**src/rtl/polmul_result_writeback.sv**
```systemverilog
// Drains the polynomial multiplier accumulator into the result BRAM, unpacked or bit-packed.
// Optional build macro WB_CHECKSUM_EN adds a running XOR checksum of written words.
module polmul_result_writeback #(
  parameter int unsigned NUM_WORDS  = 64,
  parameter int unsigned COEFF_BITS = 10,
  parameter int unsigned ADDR_W     = 7
) (
  input  logic              clk,
  input  logic              rst,
  input  logic              start,
  input  logic              pack_mode,
  input  logic              pol_mul_done,
  input  logic [63:0]       coeff4x_in,
  output logic              read,
  output logic              wr_en,
  output logic [ADDR_W-1:0] wr_addr,
  output logic [63:0]       wr_data,
  output logic              busy,
  output logic              done
`ifdef WB_CHECKSUM_EN
  ,
  output logic [63:0]       checksum
`endif
);

  localparam int unsigned CntW  = $clog2(NUM_WORDS);
  localparam int unsigned PackW = 4 * COEFF_BITS;
  localparam int unsigned BufW  = 64 + PackW - 1;
  localparam int unsigned FillW = $clog2(BufW + 1);
  localparam logic [CntW-1:0] LastCnt = CntW'(NUM_WORDS - 1);
  localparam logic [15:0] LaneMask = 16'((1 << COEFF_BITS) - 1);
  localparam logic [63:0] WordMask = {4{LaneMask}};

  typedef enum logic [2:0] {StIdle, StWaitMul, StDrain, StFlush, StDone} state_e;

  state_e             state_q, state_d;
  logic [CntW-1:0]    word_cnt_q, word_cnt_d;
  logic               pack_q, pack_d;
  logic [BufW-1:0]    buf_q, buf_d;
  logic [FillW-1:0]   fill_q, fill_d;
  logic [ADDR_W-1:0]  next_addr_q, next_addr_d;
  logic               wr_en_d;
  logic [ADDR_W-1:0]  wr_addr_d;
  logic [63:0]        wr_data_d;

  logic               start_acc;
  logic               emit;
  logic [63:0]        emit_data;
  logic [PackW-1:0]   packed_w;
  logic [BufW-1:0]    appended;
  logic [FillW-1:0]   fill_sum;

  // Gather the valid low bits of each lane into one dense field, lane 0 lowest.
  always_comb begin
    packed_w = '0;
    for (int i = 0; i < 4; i++) begin
      packed_w[i*COEFF_BITS +: COEFF_BITS] = coeff4x_in[i*16 +: COEFF_BITS];
    end
  end

  assign appended = buf_q | (BufW'(packed_w) << fill_q);
  assign fill_sum = fill_q + FillW'(PackW);

  assign read = (state_q == StDrain);
  assign busy = (state_q == StWaitMul) || (state_q == StDrain) || (state_q == StFlush);
  assign done = (state_q == StDone);

  always_comb begin
    state_d     = state_q;
    word_cnt_d  = word_cnt_q;
    pack_d      = pack_q;
    buf_d       = buf_q;
    fill_d      = fill_q;
    next_addr_d = next_addr_q;
    wr_en_d     = 1'b0;
    wr_addr_d   = wr_addr;
    wr_data_d   = wr_data;
    start_acc   = 1'b0;
    emit        = 1'b0;
    emit_data   = '0;

    unique case (state_q)
      StIdle, StDone: begin
        if (start) begin
          start_acc   = 1'b1;
          state_d     = StWaitMul;
          pack_d      = pack_mode;
          word_cnt_d  = '0;
          buf_d       = '0;
          fill_d      = '0;
          next_addr_d = '0;
          wr_addr_d   = '0;
        end
      end
      StWaitMul: begin
        if (pol_mul_done) state_d = StDrain;
      end
      StDrain: begin
        word_cnt_d = word_cnt_q + 1'b1;
        if (word_cnt_q == LastCnt) state_d = StFlush;
        if (!pack_q) begin
          emit      = 1'b1;
          emit_data = coeff4x_in & WordMask;
        end else if (fill_sum >= FillW'(64)) begin
          // Append and emit in one step; only the sub-64-bit residue stays buffered.
          emit      = 1'b1;
          emit_data = appended[63:0];
          buf_d     = appended >> 64;
          fill_d    = fill_sum - FillW'(64);
        end else begin
          buf_d  = appended;
          fill_d = fill_sum;
        end
      end
      StFlush: begin
        state_d = StDone;
        if (pack_q && (fill_q != '0)) begin
          emit      = 1'b1;
          emit_data = buf_q[63:0];
          buf_d     = '0;
          fill_d    = '0;
        end
      end
      default: state_d = StIdle;
    endcase

    if (emit) begin
      wr_en_d     = 1'b1;
      wr_data_d   = emit_data;
      wr_addr_d   = next_addr_q;
      next_addr_d = next_addr_q + 1'b1;
    end
  end

  always_ff @(posedge clk) begin
    if (rst) begin
      state_q     <= StIdle;
      word_cnt_q  <= '0;
      pack_q      <= 1'b0;
      buf_q       <= '0;
      fill_q      <= '0;
      next_addr_q <= '0;
      wr_en       <= 1'b0;
      wr_addr     <= '0;
      wr_data     <= '0;
    end else begin
      state_q     <= state_d;
      word_cnt_q  <= word_cnt_d;
      pack_q      <= pack_d;
      buf_q       <= buf_d;
      fill_q      <= fill_d;
      next_addr_q <= next_addr_d;
      wr_en       <= wr_en_d;
      wr_addr     <= wr_addr_d;
      wr_data     <= wr_data_d;
    end
  end

`ifdef WB_CHECKSUM_EN
  logic [63:0] cks_q;

  always_ff @(posedge clk) begin
    if (rst || start_acc) begin
      cks_q <= '0;
    end else if (emit) begin
      cks_q <= cks_q ^ emit_data;
    end
  end

  assign checksum = cks_q;
`endif

endmodule
```
**config.mk**
```make
export PLATFORM = ihp-sg13g2
export DESIGN_NAME = polmul_result_writeback
export DESIGN_NICKNAME = d
export VERILOG_FILES = /design/src/rtl/polmul_result_writeback.sv
export SDC_FILE = /design/constraint.sdc
export NUM_CORES = 1
export LEC_CHECK = 0
export ABC_AREA = 1
export BUFFER_PORTS_ARGS = -buffer_cell sg13g2_buf_4
export CORE_ASPECT_RATIO = 1.25
export CORE_UTILIZATION = 59
export DETAILED_ROUTE_END_ITERATION = 6
export PLACE_DENSITY = 0.94
export SETUP_SLACK_MARGIN = 0.1
export SLEW_MARGIN = 20
export SYNTH_ARGS = -nofsm -noshare
export SYNTH_HDL_FRONTEND = slang
export SYNTH_SLANG_ARGS = --single-unit
```
**constraint.sdc**
```tcl
create_clock -name clk -period 2.1 [get_ports clk]
set_clock_uncertainty 0.2 [all_clocks]
set_input_delay 0.63 -clock clk [delete_from_list [all_inputs] [get_ports clk]]
set_output_delay 0.63 -clock clk [all_outputs]
set_load 0.005 [all_outputs]
```
======== Word-level counts from Yosys, hierarchy flattened ========
Index checks and enable logic that the tools add are counted.
word-level totals
  memory bits (writable) .................. 0
  logic and storage cells ................. 69
  latch bits .............................. 0
  register bits after elaboration ......... 199
  memory bits (read-only) ................. 0
  memories ................................ 0
cells by class
  bitwise logic cells ..................... 1
  divide/modulo/power cells ............... 0
  shifts and indexed selects .............. 1
  reductions and logical operators ........ 15
  multiplexer cells ....................... 28
  $lt $le $gt $ge ......................... 1
  multipliers ............................. 0
  add/subtract/negate cells ............... 4
  equality and inequality tests ........... 10
operator list
  kind                 count
  $mux 103             4
  $pmux 103 s3         1
  $mux 64              3
  $pmux 64 s2          1
  $or 103x103->103     1
  $shl 40x7->103       1
  $mux 7               7
  $pmux 7 s3           1
  $pmux 3 s4           1
  $pmux 6 s2           1
  $mux 3               3
  $add 7x1->7 const B  1
  $add 7x6->7 const B  1
  $ge 7x7->1 const B   1
  $reduce_bool 7->1    1
  $sub 7x7->7 const B  1
  $add 6x1->6 const B  1
  $eq 3x2->1 const B   2
  $eq 6x6->1 const B   1
  $mux 6               1
  $ne 2x1->1 const B   3
  $reduce_and 2->1     3
  $reduce_bool 2->1    3
  $mux 1               4
  11 further kinds     13

======== Depth between registers and ports, before layout ========
Gate-level depths: netlist of the first run.
  depth after elaboration ................. 7
  depth in mapped cells ................... 12
  mapped depth without buffers ............ 10

======== Worst setup path before layout of the first run ========
No wires, ideal clock.
  kind .................................... input -> register
  start ................................... input start
  end ..................................... register buf_q[34]
  setup time .............................. 0.126 ns
  arrival time ............................ 1.464 ns
  stages on the path ...................... 9
  setup slack ............................. 0.309 ns
  cell sequence ........................... inv_1 > nor3_2 > nor2_1 > nor2_2 > nand2_2 > nor2_2 > buf_8 > nand2_1 > a21oi_1
between the ends
  longest elaborated chain between the ends .. 2
ends and longest elaborated chain
  what                               RTL line  RTL
  from (decl)                        10        input logic start,
  $ne 2x2->1 (no source line)        --
  $reduce_and 4->1 (no source line)  --
  to (signal assigned)               150       buf_q <= buf_d;
  to (decl)                          39        logic [BufW-1:0] buf_q, buf_d;
No other way between the ends.
A chain may end at the register's enable or synchronous reset.

======== Final worst setup path of the first run ========
  start ................................... register fill_q[5]
  end ..................................... register wr_data[44]
between the ends
  longest elaborated chain between the ends .. 5
  elaborated cells between the ends (all ways) .. 14
  classes of those cells .................. 1 x add/sub; 1 x order compare; 1 x shift; 8 x mux; 1 x bitwise; 2 x reduce/logical
ends and longest elaborated chain
  what                                            RTL line  RTL
  from (decl)                                     40        logic [FillW-1:0] fill_q, fill_d;
  from (signal assigned)                          151       fill_q <= fill_d;
  $add 7x6->7 or $shl 40x7->103 (tied branches)   62, 61
  $ge 7x7->1 or $or 103x103->103 (tied branches)  104, 61
  $mux 64 or $mux 1 (tied branches)               104       end else if (fill_sum >= FillW'(64)) begin
  $mux 64 or $mux 1 (tied branches)               101       if (!pack_q) begin
  $pmux 64 s2 or $pmux 1 s2 (tied branches)       82        unique case (state_q)
  to (signal assigned)                            155       wr_data <= wr_data_d;
  to (decl)                                       17        output logic [63:0] wr_data,
Several ways; a longest one is shown, not always the timed one.

==> flow_summary_export.csv, run 1 <==
group,metric,value,unit
floorplan,die_w,204,microns
worst_setup_path,crit_path_end_kind,"register",
synthesis,synth_area_leaders,"dfrbpq_1 (45%), nand2_1 (15%), a21oi_1 (9.7%), nand3_1 (7.2%), o21ai_1 (6.3%)",
global_routing,first_global_vias,12000,
floorplan,die-area,50200,sq um
place,io_buffer_count,119,
synthesis,syn-cell-area,21100,sq um
clocking,cts_max_level,5,
timing,tns,0,ps
layout,seqCellArea,9550,sq um
global_routing,grt_start_max_net_pins,17,
timing,final_max_slew_viol_count,0,
route,wl,56.5,mm
floorplan,ios,144,
route,drt-pass1-iter-count,4,
place,gp_congestion,0.613,
route,vias,12900,
timing,fmax,0.505,GHz
synthesis,synth_top_area_cell,"dfrbpq_1",
floorplan,num_rows,55,
route,drtIter0Drc,1251,
place,dp_hpwl,43.6,mm
route,route.detailed.drc,0,
worst_setup_path,crit_fanout,8,
timing,layout_setup_ws,118,ps
clocking,cts_tree,"done",
timing,fin_crit,1980,ps
clocking,cts_buffer_depth,3,
timing,drv_fanout,1,
layout,final_nets,2114,
place,post-place-ws,45.1,ps
global_routing,grt_overflow,0,
outcome,failed_checks,"fanout limit",
timing,slew_headroom,84.5,%
synthesis,ys_ff_latch,195,
global_routing,grt_pass1_wl,84.1,mm
timing,hold_viol,0,
timing,fin_crit_sh,94.4,%
synthesis,synth_top_area_share,45.4,%
route,ant_nets,0,
layout,syn_to_final_growth,24.4,%
route,wl_per_cell,27.6,microns
global_routing,antenna_found_initial,0,
synthesis,avgSynthCellArea,13.1,sq um
global_routing,grt_usage,14.6,%
route,viasPerCell,6.33,
floorplan,fp.dieH,246,microns
power_and_ir_drop,p_leak,730,nW
clocking,cts-buffers-inserted,49,
timing,whs,76.0,ps
run,maxCapViolCount,0,
clocking,clk-insertion-delay-late,380,ps
synthesis,ys_types,26,
min_path,hp-class,"register to register",
outcome,status,"finished with violations",
layout,multiInputGateArea,9800,sq um
synthesis,yosysSeqAreaShare,45.4,%
layout,drive_above_1_share,10.9,%
floorplan,core_area,35000,sq um
timing,rsz0062_at_grt,"no",
synthesis,yosys_warnings,1,
worst_setup_path,worstPathRequired,2140,ps
clocking,numClockSinks,195,
timing,setup_viol,0,
worst_setup_path,cp-start-kind,"register",
floorplan,nWellTaps,0,
power_and_ir_drop,peakVddDrop,11300,uV
layout,n_antenna_cell,0,
floorplan,start_util,60.1,%
clocking,cts_root_buf,"buf_8",
synthesis,synthCells,1604,
layout,num-fill-cells,1522,
worst_setup_path,criticalPathCategory,"register to register",
worst_setup_path,crit_arrival,2020,ps
clocking,clkTransAtPathRegs,30,ps
timing,tightest_slew,390,ps
power_and_ir_drop,powerDensity,524,nW/um^2
==> report_power, final <==
part           switching [mW]  total (mW)  internal [mW]
Sequential              0.248        6.13           5.88
Combinational            2.75        4.17           1.42
Clock                    1.17        3.43           2.27
Total                    4.16        13.7           9.56
==> placed cells by master (no fill, tap or decap), drive strengths merged, types with 2 or more instances in the layout <==
master | netlist | final
a22oi | 5 | 5
nor2 | 125 | 125
a21oi | 225 | 225
buf | 114 | 359
nand3 | 167 | 167
a221oi | 2 | 2
nor2b | 12 | 12
dfrbpq | 195 | 195
nand2 | 446 | 446
o21ai | 147 | 147
inv | 110 | 113
nor3 | 12 | 12
tiehi | 1 | 195
nand2b | 39 | 39
==> timing repair <==
item	4_1_cts	5_1_grt
endpoints found under the setup margin	48	26
gates resized for setup	1	5
setup buffers	3	5
hold endpoints to repair	0	0
hold buffers	0	0
pin swaps	2	2
==> routing by layer <==
layer   routed length, microns  up-vias  track usage [%]
Metal4                    8380       33             3.51
Metal1                       -     6086                -
Metal3                   22200     1012             20.5
Metal5                     211        -                0
Metal2                   25700     5811             36.6
==> Yosys cell counts (all sizes together) <==
master / n
a21oi: 225
a221oi: 2
a22oi: 5
and2: 1
and3: 1
buf: 114
dfrbpq: 195
inv: 110
nand2: 446
nand2b: 39
nand3: 167
nand3b: 1
nor2: 125
nor2b: 12
nor3: 12
o21ai: 147
tiehi: 1
xnor2: 1
==> metrics by stage <==
stage                     cell area [sq um]  util [%]  total power [mW]  std cells
after floorplan                       22500         -              8.60       1798
after global placement                24600      70.1              9.93       1986
after detailed placement              24600      70.1              10.1       1986
after CTS                             26100      74.6              13.5       2041
after global routing                  26200      74.8              14.3       2046
final                                 26200      74.8              13.7       2046
==> state kept, by name (all words and copies together) (netlist names) <==
name and flops:
buf_q 103, fill_q 3, next_addr_q 7, pack_q 1, state_q 3, word_cnt_q 6, wr_addr 7, wr_data 64
wr_en 1
==> worst max-delay path: stages (launching register included) <==
cell      delay (ps)
dfrbpq_1         230
inv_1            140
nand2_2          130
nand2_1           80
inv_1             50
nor2_1           120
nand2_2          120
buf_4            110
buf_8             80
buf_1            140
buf_2            150
o21ai_1          180
a21oi_1          100
==> path summary, 6_finish.rpt <==
kind / depth (start not counted) / slack [ps] / end / from
hold reg to reg: 1 / 80 / buf_q[98] / buf_q[98]
setup / recovery: 12 / 120 / wr_data[44] / fill_q[5]
setup reg to reg: 12 / 120 / wr_data[44] / fill_q[5]
hold / removal: 1 / 80 / buf_q[98] / buf_q[98]
==> kinds of logic after synthesis <==
family,Yosys count,share of synthesized area [%]
buffers and inverters,224,8.05
other,1,0.0345
AND/OR/NAND/NOR,804,30.0
flip-flops,195,45.4
XOR/XNOR,1,0.0690
AO/OA/AOI/OAI,379,16.4
==> cell type report <==
cell class	instances	share of cell area (%)
multi-input cells	1184	37.4
clock inverters	3	0.0623
tie cells	195	5.40
clock buffers	49	5.74
inverters	110	2.33
repair buffers	310	12.6
flip-flops and latches	195	36.5
(Power assumes the default switching activity.)
==> run 2, diff against run 1 <==
--- a/config.mk
+++ b/config.mk
@@ -8,9 +8,9 @@
 export ABC_AREA = 1
 export BUFFER_PORTS_ARGS = -buffer_cell sg13g2_buf_4
 export CORE_ASPECT_RATIO = 1.25
-export CORE_UTILIZATION = 59
+export CORE_UTILIZATION = 64
 export DETAILED_ROUTE_END_ITERATION = 6
-export PLACE_DENSITY = 0.94
+export PLACE_DENSITY = 0.95
 export SETUP_SLACK_MARGIN = 0.1
 export SLEW_MARGIN = 20
 export SYNTH_ARGS = -nofsm -noshare
==> constraint.sdc (replaced) <==
create_clock -name clk -period 2.55 [get_ports clk]
set_clock_uncertainty 0.2 [all_clocks]
set_input_delay 0.765 -clock clk [delete_from_list [all_inputs] [get_ports clk]]
set_output_delay 0.765 -clock clk [all_outputs]
set_load 0.005 [all_outputs]
==> run 2 against run 1 <==
Against the previous run: the flow still finishes with violations (fanout limit); utilization up 5.1 points; power shrank 18%; wire length is 1.3% lower; clock-buffer cell count is the same; register-to-register slack better by 190 ps; sequential share of layout area up 0.42 points; worst setup slack improved by 170 ps; highest routed layer unchanged; critical path type is now register to output pin; cell area is 1.1% lower.
==> flow_summary_export.csv, run 2 (synthesis results as in run 1) <==
group,metric,value,unit
timing,fin_crit,2260,ps
floorplan,die-area,46900,sq um
route,wl_per_cell,27.6,microns
timing,setup_viol,0,
layout,seqCellArea,9550,sq um
clocking,clk-insertion-delay-late,380,ps
power_and_ir_drop,p_leak,578,nW
timing,whs,80.8,ps
timing,drv_fanout,1,
clocking,clkTransAtPathRegs,30,ps
power_and_ir_drop,seqPwrFrac,45.1,%
power_and_ir_drop,switchingPower,3.40,mW
floorplan,core_area,32400,sq um
place,dp_hpwl,43.3,mm
worst_setup_path,r2r_slack,310,ps
layout,n_antenna_cell,0,
clocking,cts-buffers-inserted,49,
route,drt-pass1-iter-count,5,
layout,largest_register_ff_count,103,
power_and_ir_drop,p_int,7.81,mW
clocking,cts_buffer_depth,3,
clocking,cts_root_buf,"buf_8",
timing,fin_crit_sh,88.6,%
layout,layout_commonest_cell,"nand2_1",
worst_setup_path,cp-start-kind,"register",
worst_setup_path,crit_fanout,8,
layout,top_register,"buf_q",
worst_setup_path,crit_path_end_kind,"output pin",
global_routing,grt_overflow,0,
clocking,cts_hold_buf,0,
global_routing,antenna_found_initial,0,
place,gp_congestion,0.639,
route,ant_nets,0,
power_and_ir_drop,peakVddDrop,10600,uV
power_and_ir_drop,switching_share,30.3,%
power_and_ir_drop,powerDensity,433,nW/um^2
layout,syn_to_final_growth,23.0,%
worst_setup_path,criticalPathCategory,"register to output pin",
power_and_ir_drop,p_clk_share,25.2,%
layout,final_core_util,79.9,%
timing,tns,0,ps
timing,final_max_slew_viol_count,0,
timing,slew_headroom,76.4,%
global_routing,grt_usage,15.6,%
timing,hold_viol,0,
floorplan,ios,144,
run,maxCapViolCount,0,
min_path,hp-class,"register to register",
floorplan,die_w,197,microns
worst_setup_path,crit_arrival,1290,ps
floorplan,nWellTaps,0,
layout,num-fill-cells,1363,
outcome,failed_checks,"fanout limit",
layout,final_nets,2089,
global_routing,grt_pass1_wl,84.7,mm
power_and_ir_drop,power_frac_comb,29.7,%
route,drtIter0Drc,1460,
clocking,cts_resized,0,
global_routing,grt_start_max_net_pins,17,
layout,multiInputGateArea,9800,sq um
outcome,status,"finished with violations",
route,route.detailed.drc,0,
worst_setup_path,worstPathRequired,1590,ps
route,vias,13000,
timing,rsz0062_at_grt,"no",
layout,final_cell_mix,"nand2_1 (438), a21oi_1 (225), dfrbpq_1 (195), tiehi (195), nand3_1 (167)",
layout,drive_above_1_share,10.0,%
route,wl,55.7,mm
floorplan,fp.dieH,238,microns
timing,tightest_slew,592,ps
place,io_buffer_count,119,
clocking,postCtsSetupRepairBufs,0,
route,viasPerCell,6.41,
floorplan,num_rows,53,
layout,top_regs,"buf_q x103, wr_data x64",
floorplan,start_util,65.0,%
timing,fmax,0.443,GHz
clocking,numClockSinks,195,
global_routing,first_global_vias,12000,
clocking,cts_max_level,5,
clocking,cts_tree,"done",
[run 2: final cells by class]
class / count / share of cell area, %
clock buffer: 49 / 5.81
multi-input combinational: 1184 / 37.8
sequential: 195 / 36.9
timing repair buffer: 285 / 11.6
clock inverter: 3 / 0.0631
tie: 195 / 5.46
inverter: 110 / 2.35
[run 2: critical path: stages, from the launching register on]
cell      delay, ps
dfrbpq_1        230
inv_2            70
nor3_1          220
buf_1           230
buf_4           160
[run 2: routing by layer]
metal | wire length [microns] | vias to the layer above | track usage [%]
Metal5 | 421 | - | 0.202
Metal4 | 8050 | 47 | 3.39
Metal3 | 21400 | 1036 | 21.1
Metal2 | 25800 | 5840 | 40.3
Metal1 | - | 6040 | -
[run 2: through the flow]
stage / instances / area [sq um] / total power [mW] / setup slack [ps]
2_1_floorplan: 1798 / 22500 / 7.08 / 624
3_3_place_gp: 1969 / 24400 / 8.11 / 288
3_5_place_dp: 1969 / 24400 / 8.25 / 238
4_1_cts: 2021 / 25900 / 11.1 / 252
5_1_grt: 2021 / 25900 / 11.7 / 161
6_report: 2021 / 25900 / 11.2 / 290
[run 2: power groups by stage]
stage                     registers (mW)  clock network, mW  logic (mW)
after floorplan                     5.01                  0        2.07
after global placement              5.05                  0        3.06
after global routing                5.08               2.95        3.62
after detailed placement            5.08                  0        3.18
after CTS                           5.04               2.82        3.23
final                               5.05               2.82        3.33
[run 2: path summary, 6_finish.rpt]
kind,to,depth (start not counted),startpoint
setup reg to reg,wr_data[44],11,state_q[1]
setup / recovery,read,4,state_q[1]
hold / removal,buf_q[102],1,buf_q[102]
hold reg to reg,buf_q[102],1,buf_q[102]
==> run 3, diff against run 2 <==
--- a/config.mk
+++ b/config.mk
@@ -7,8 +7,10 @@
 export LEC_CHECK = 0
 export ABC_AREA = 1
 export BUFFER_PORTS_ARGS = -buffer_cell sg13g2_buf_4
+export CELL_PAD_IN_SITES_DETAIL_PLACEMENT = 1
+export CELL_PAD_IN_SITES_GLOBAL_PLACEMENT = 2
 export CORE_ASPECT_RATIO = 1.25
-export CORE_UTILIZATION = 64
+export CORE_UTILIZATION = 40
 export DETAILED_ROUTE_END_ITERATION = 6
 export PLACE_DENSITY = 0.95
 export SETUP_SLACK_MARGIN = 0.1
==> run 3 against run 2 <==
Against the previous run: the run still ends with fanout limit unresolved; flip-flop and latch count is the same; final cell count is 0.84% higher; sequential share of layout area fell by 0.25 points; first-iteration DRC count shrank 51%; combinational power rose by 3%; sequential power is essentially flat; cell area up 0.68%.
==> flow_summary_export.csv, run 3 (synthesis results as in run 1) <==
group,metric,value,unit
clocking,cts_resized,0,
route,wl_per_cell,30.6,microns
layout,top_regs,"buf_q x103, wr_data x64",
min_path,holdPathStages,1,
timing,fin_crit,2320,ps
min_path,min_from,"buf_q[102]",
layout,top_register,"buf_q",
clocking,cts_max_level,5,
route,vias,12200,
power_and_ir_drop,powerDensity,436,nW/um^2
route,drt-pass1-iter-count,4,
timing,final_max_slew_viol_count,0,
floorplan,nWellTaps,0,
worst_setup_path,cpPeakStageDelay,270,ps
global_routing,grt_usage,11.8,%
floorplan,core_area,51800,sq um
worst_setup_path,crit_chain,"inv_2, nor3_1, buf_1, buf_4",
clocking,clk-insertion-delay-late,380,ps
layout,layout_commonest_cell,"nand2_1",
worst_setup_path,cp-start-kind,"register",
global_routing,grt_start_max_net_pins,17,
timing,whs,79.8,ps
worst_setup_path,worstPathRequired,1590,ps
worst_setup_path,r2r-end,"wr_data[0]",
floorplan,die-area,70000,sq um
worst_setup_path,slowest_stage,"nor3_1",
timing,fmax,0.432,GHz
timing,rsz0062_at_grt,"no",
run,maxCapViolCount,0,
worst_setup_path,crit_arrival,1350,ps
route,wl,62.4,mm
place,io_buffer_count,119,
floorplan,fp.dieH,291,microns
min_path,hp-class,"register to register",
worst_setup_path,criticalPathCategory,"register to output pin",
timing,slew_headroom,83.7,%
power_and_ir_drop,total_power,11.4,mW
layout,largest_register_ff_count,103,
global_routing,first_global_vias,12400,
layout,final_cell_mix,"nand2_1 (438), a21oi_1 (225), dfrbpq_1 (195), tiehi (195), nand3_1 (167)",
timing,setup_viol,0,
clocking,numClockSinks,195,
place,dp_hpwl,51.1,mm
floorplan,start_util,40.6,%
route,route.detailed.drc,0,
floorplan,ios,144,
place,gp_congestion,0.494,
worst_setup_path,crit_fanout,8,
layout,final_nets,2106,
layout,syn_to_final_growth,23.9,%
power_and_ir_drop,p_leak,1520,nW
timing,hold_viol,0,
outcome,status,"finished with violations",
timing,drv_fanout,1,
global_routing,grt_pass1_wl,92.5,mm
clocking,cts-buffers-inserted,49,
floorplan,die_w,240,microns
layout,drive_above_1_share,10.3,%
timing,fin_crit_sh,90.8,%
global_routing,antenna_found_initial,0,
min_path,min_to,"buf_q[102]",
clocking,cts_root_buf,"buf_8",
outcome,failed_checks,"fanout limit",
global_routing,grt_overflow,0,
power_and_ir_drop,peakVddDrop,17800,uV
clocking,cts_hold_buf,0,
route,ant_nets,0,
worst_setup_path,r2r.worst_path.cells,10,
clocking,postCtsSetupRepairBufs,0,
worst_setup_path,r2r_start,"state_q[1]",
route,drtIter0Drc,712,
route,viasPerCell,5.97,
layout,n_antenna_cell,0,
timing,tns,0,ps
floorplan,num_rows,67,
layout,num-fill-cells,3833,
worst_setup_path,r2r_slack,350,ps
clocking,cts_tree,"done",
clocking,clkTransAtPathRegs,30,ps
timing,tightest_slew,408,ps
worst_setup_path,crit_path_end_kind,"output pin",
clocking,cts_buffer_depth,3,
[run 3: cell types whose count changed in the layout (fill, tap and decap cells not counted), sizes merged]
cell / delta
buf: +17
[run 3: cell type report]
type	count	area (sq um)	area share [%]
Sequential cell	195	9550	36.6
Clock inverter	3	16.3	0.0626
Multi-Input combinational cell	1184	9800	37.6
Timing Repair Buffer	302	3180	12.2
Inverter	110	608	2.33
Clock buffer	49	1500	5.77
Tie cell	195	1420	5.43
[run 3: worst max path at each step]
stage          startpoint  slack, ps  cells after the start   endpoint
2_1_floorplan       start        620                      9  buf_q[34]
3_3_place_gp        start        320                     12  buf_q[75]
3_5_place_dp        start        250                     11  buf_q[61]
4_1_cts        state_q[1]        200                      4       read
5_1_grt        state_q[1]        110                      4       read
6_report       state_q[1]        230                      4       read
[run 3: per-layer routing]
layer | global-route usage (%) | wire length, microns | up-vias
Metal1 | - | - | 6082
Metal2 | 30.9 | 33700 | 5749
Metal3 | 17.4 | 25900 | 343
Metal4 | 0.206 | 2780 | 0
Metal5 | 0 | 0 | -
[run 3: worst max-delay path, delay by kind of cell (launching register included)]
| family | cells | cell delay (ps) |
|---|---|---|
| flops | 1 | 240 |
| simple gates | 1 | 270 |
| buf+inv | 3 | 470 |
[run 3: through the flow]
| step | setup WS (ps) | instances | cell area, sq um | utilization [%] |
|---|---|---|---|---|
| floorplan | 624 | 1798 | 22500 | - |
| global placement | 316 | 1986 | 24600 | 47.4 |
| detailed placement | 253 | 1986 | 24600 | 47.4 |
| CTS | 197 | 2038 | 26100 | 50.4 |
| global route | 110 | 2038 | 26100 | 50.4 |
| finish | 235 | 2038 | 26100 | 50.4 |
[run 3: report_power, final]
part	switching, mW	internal [mW]	total (mW)
clock network	1.03	1.87	2.90
logic	2.32	1.13	3.44
registers	0.191	4.84	5.03
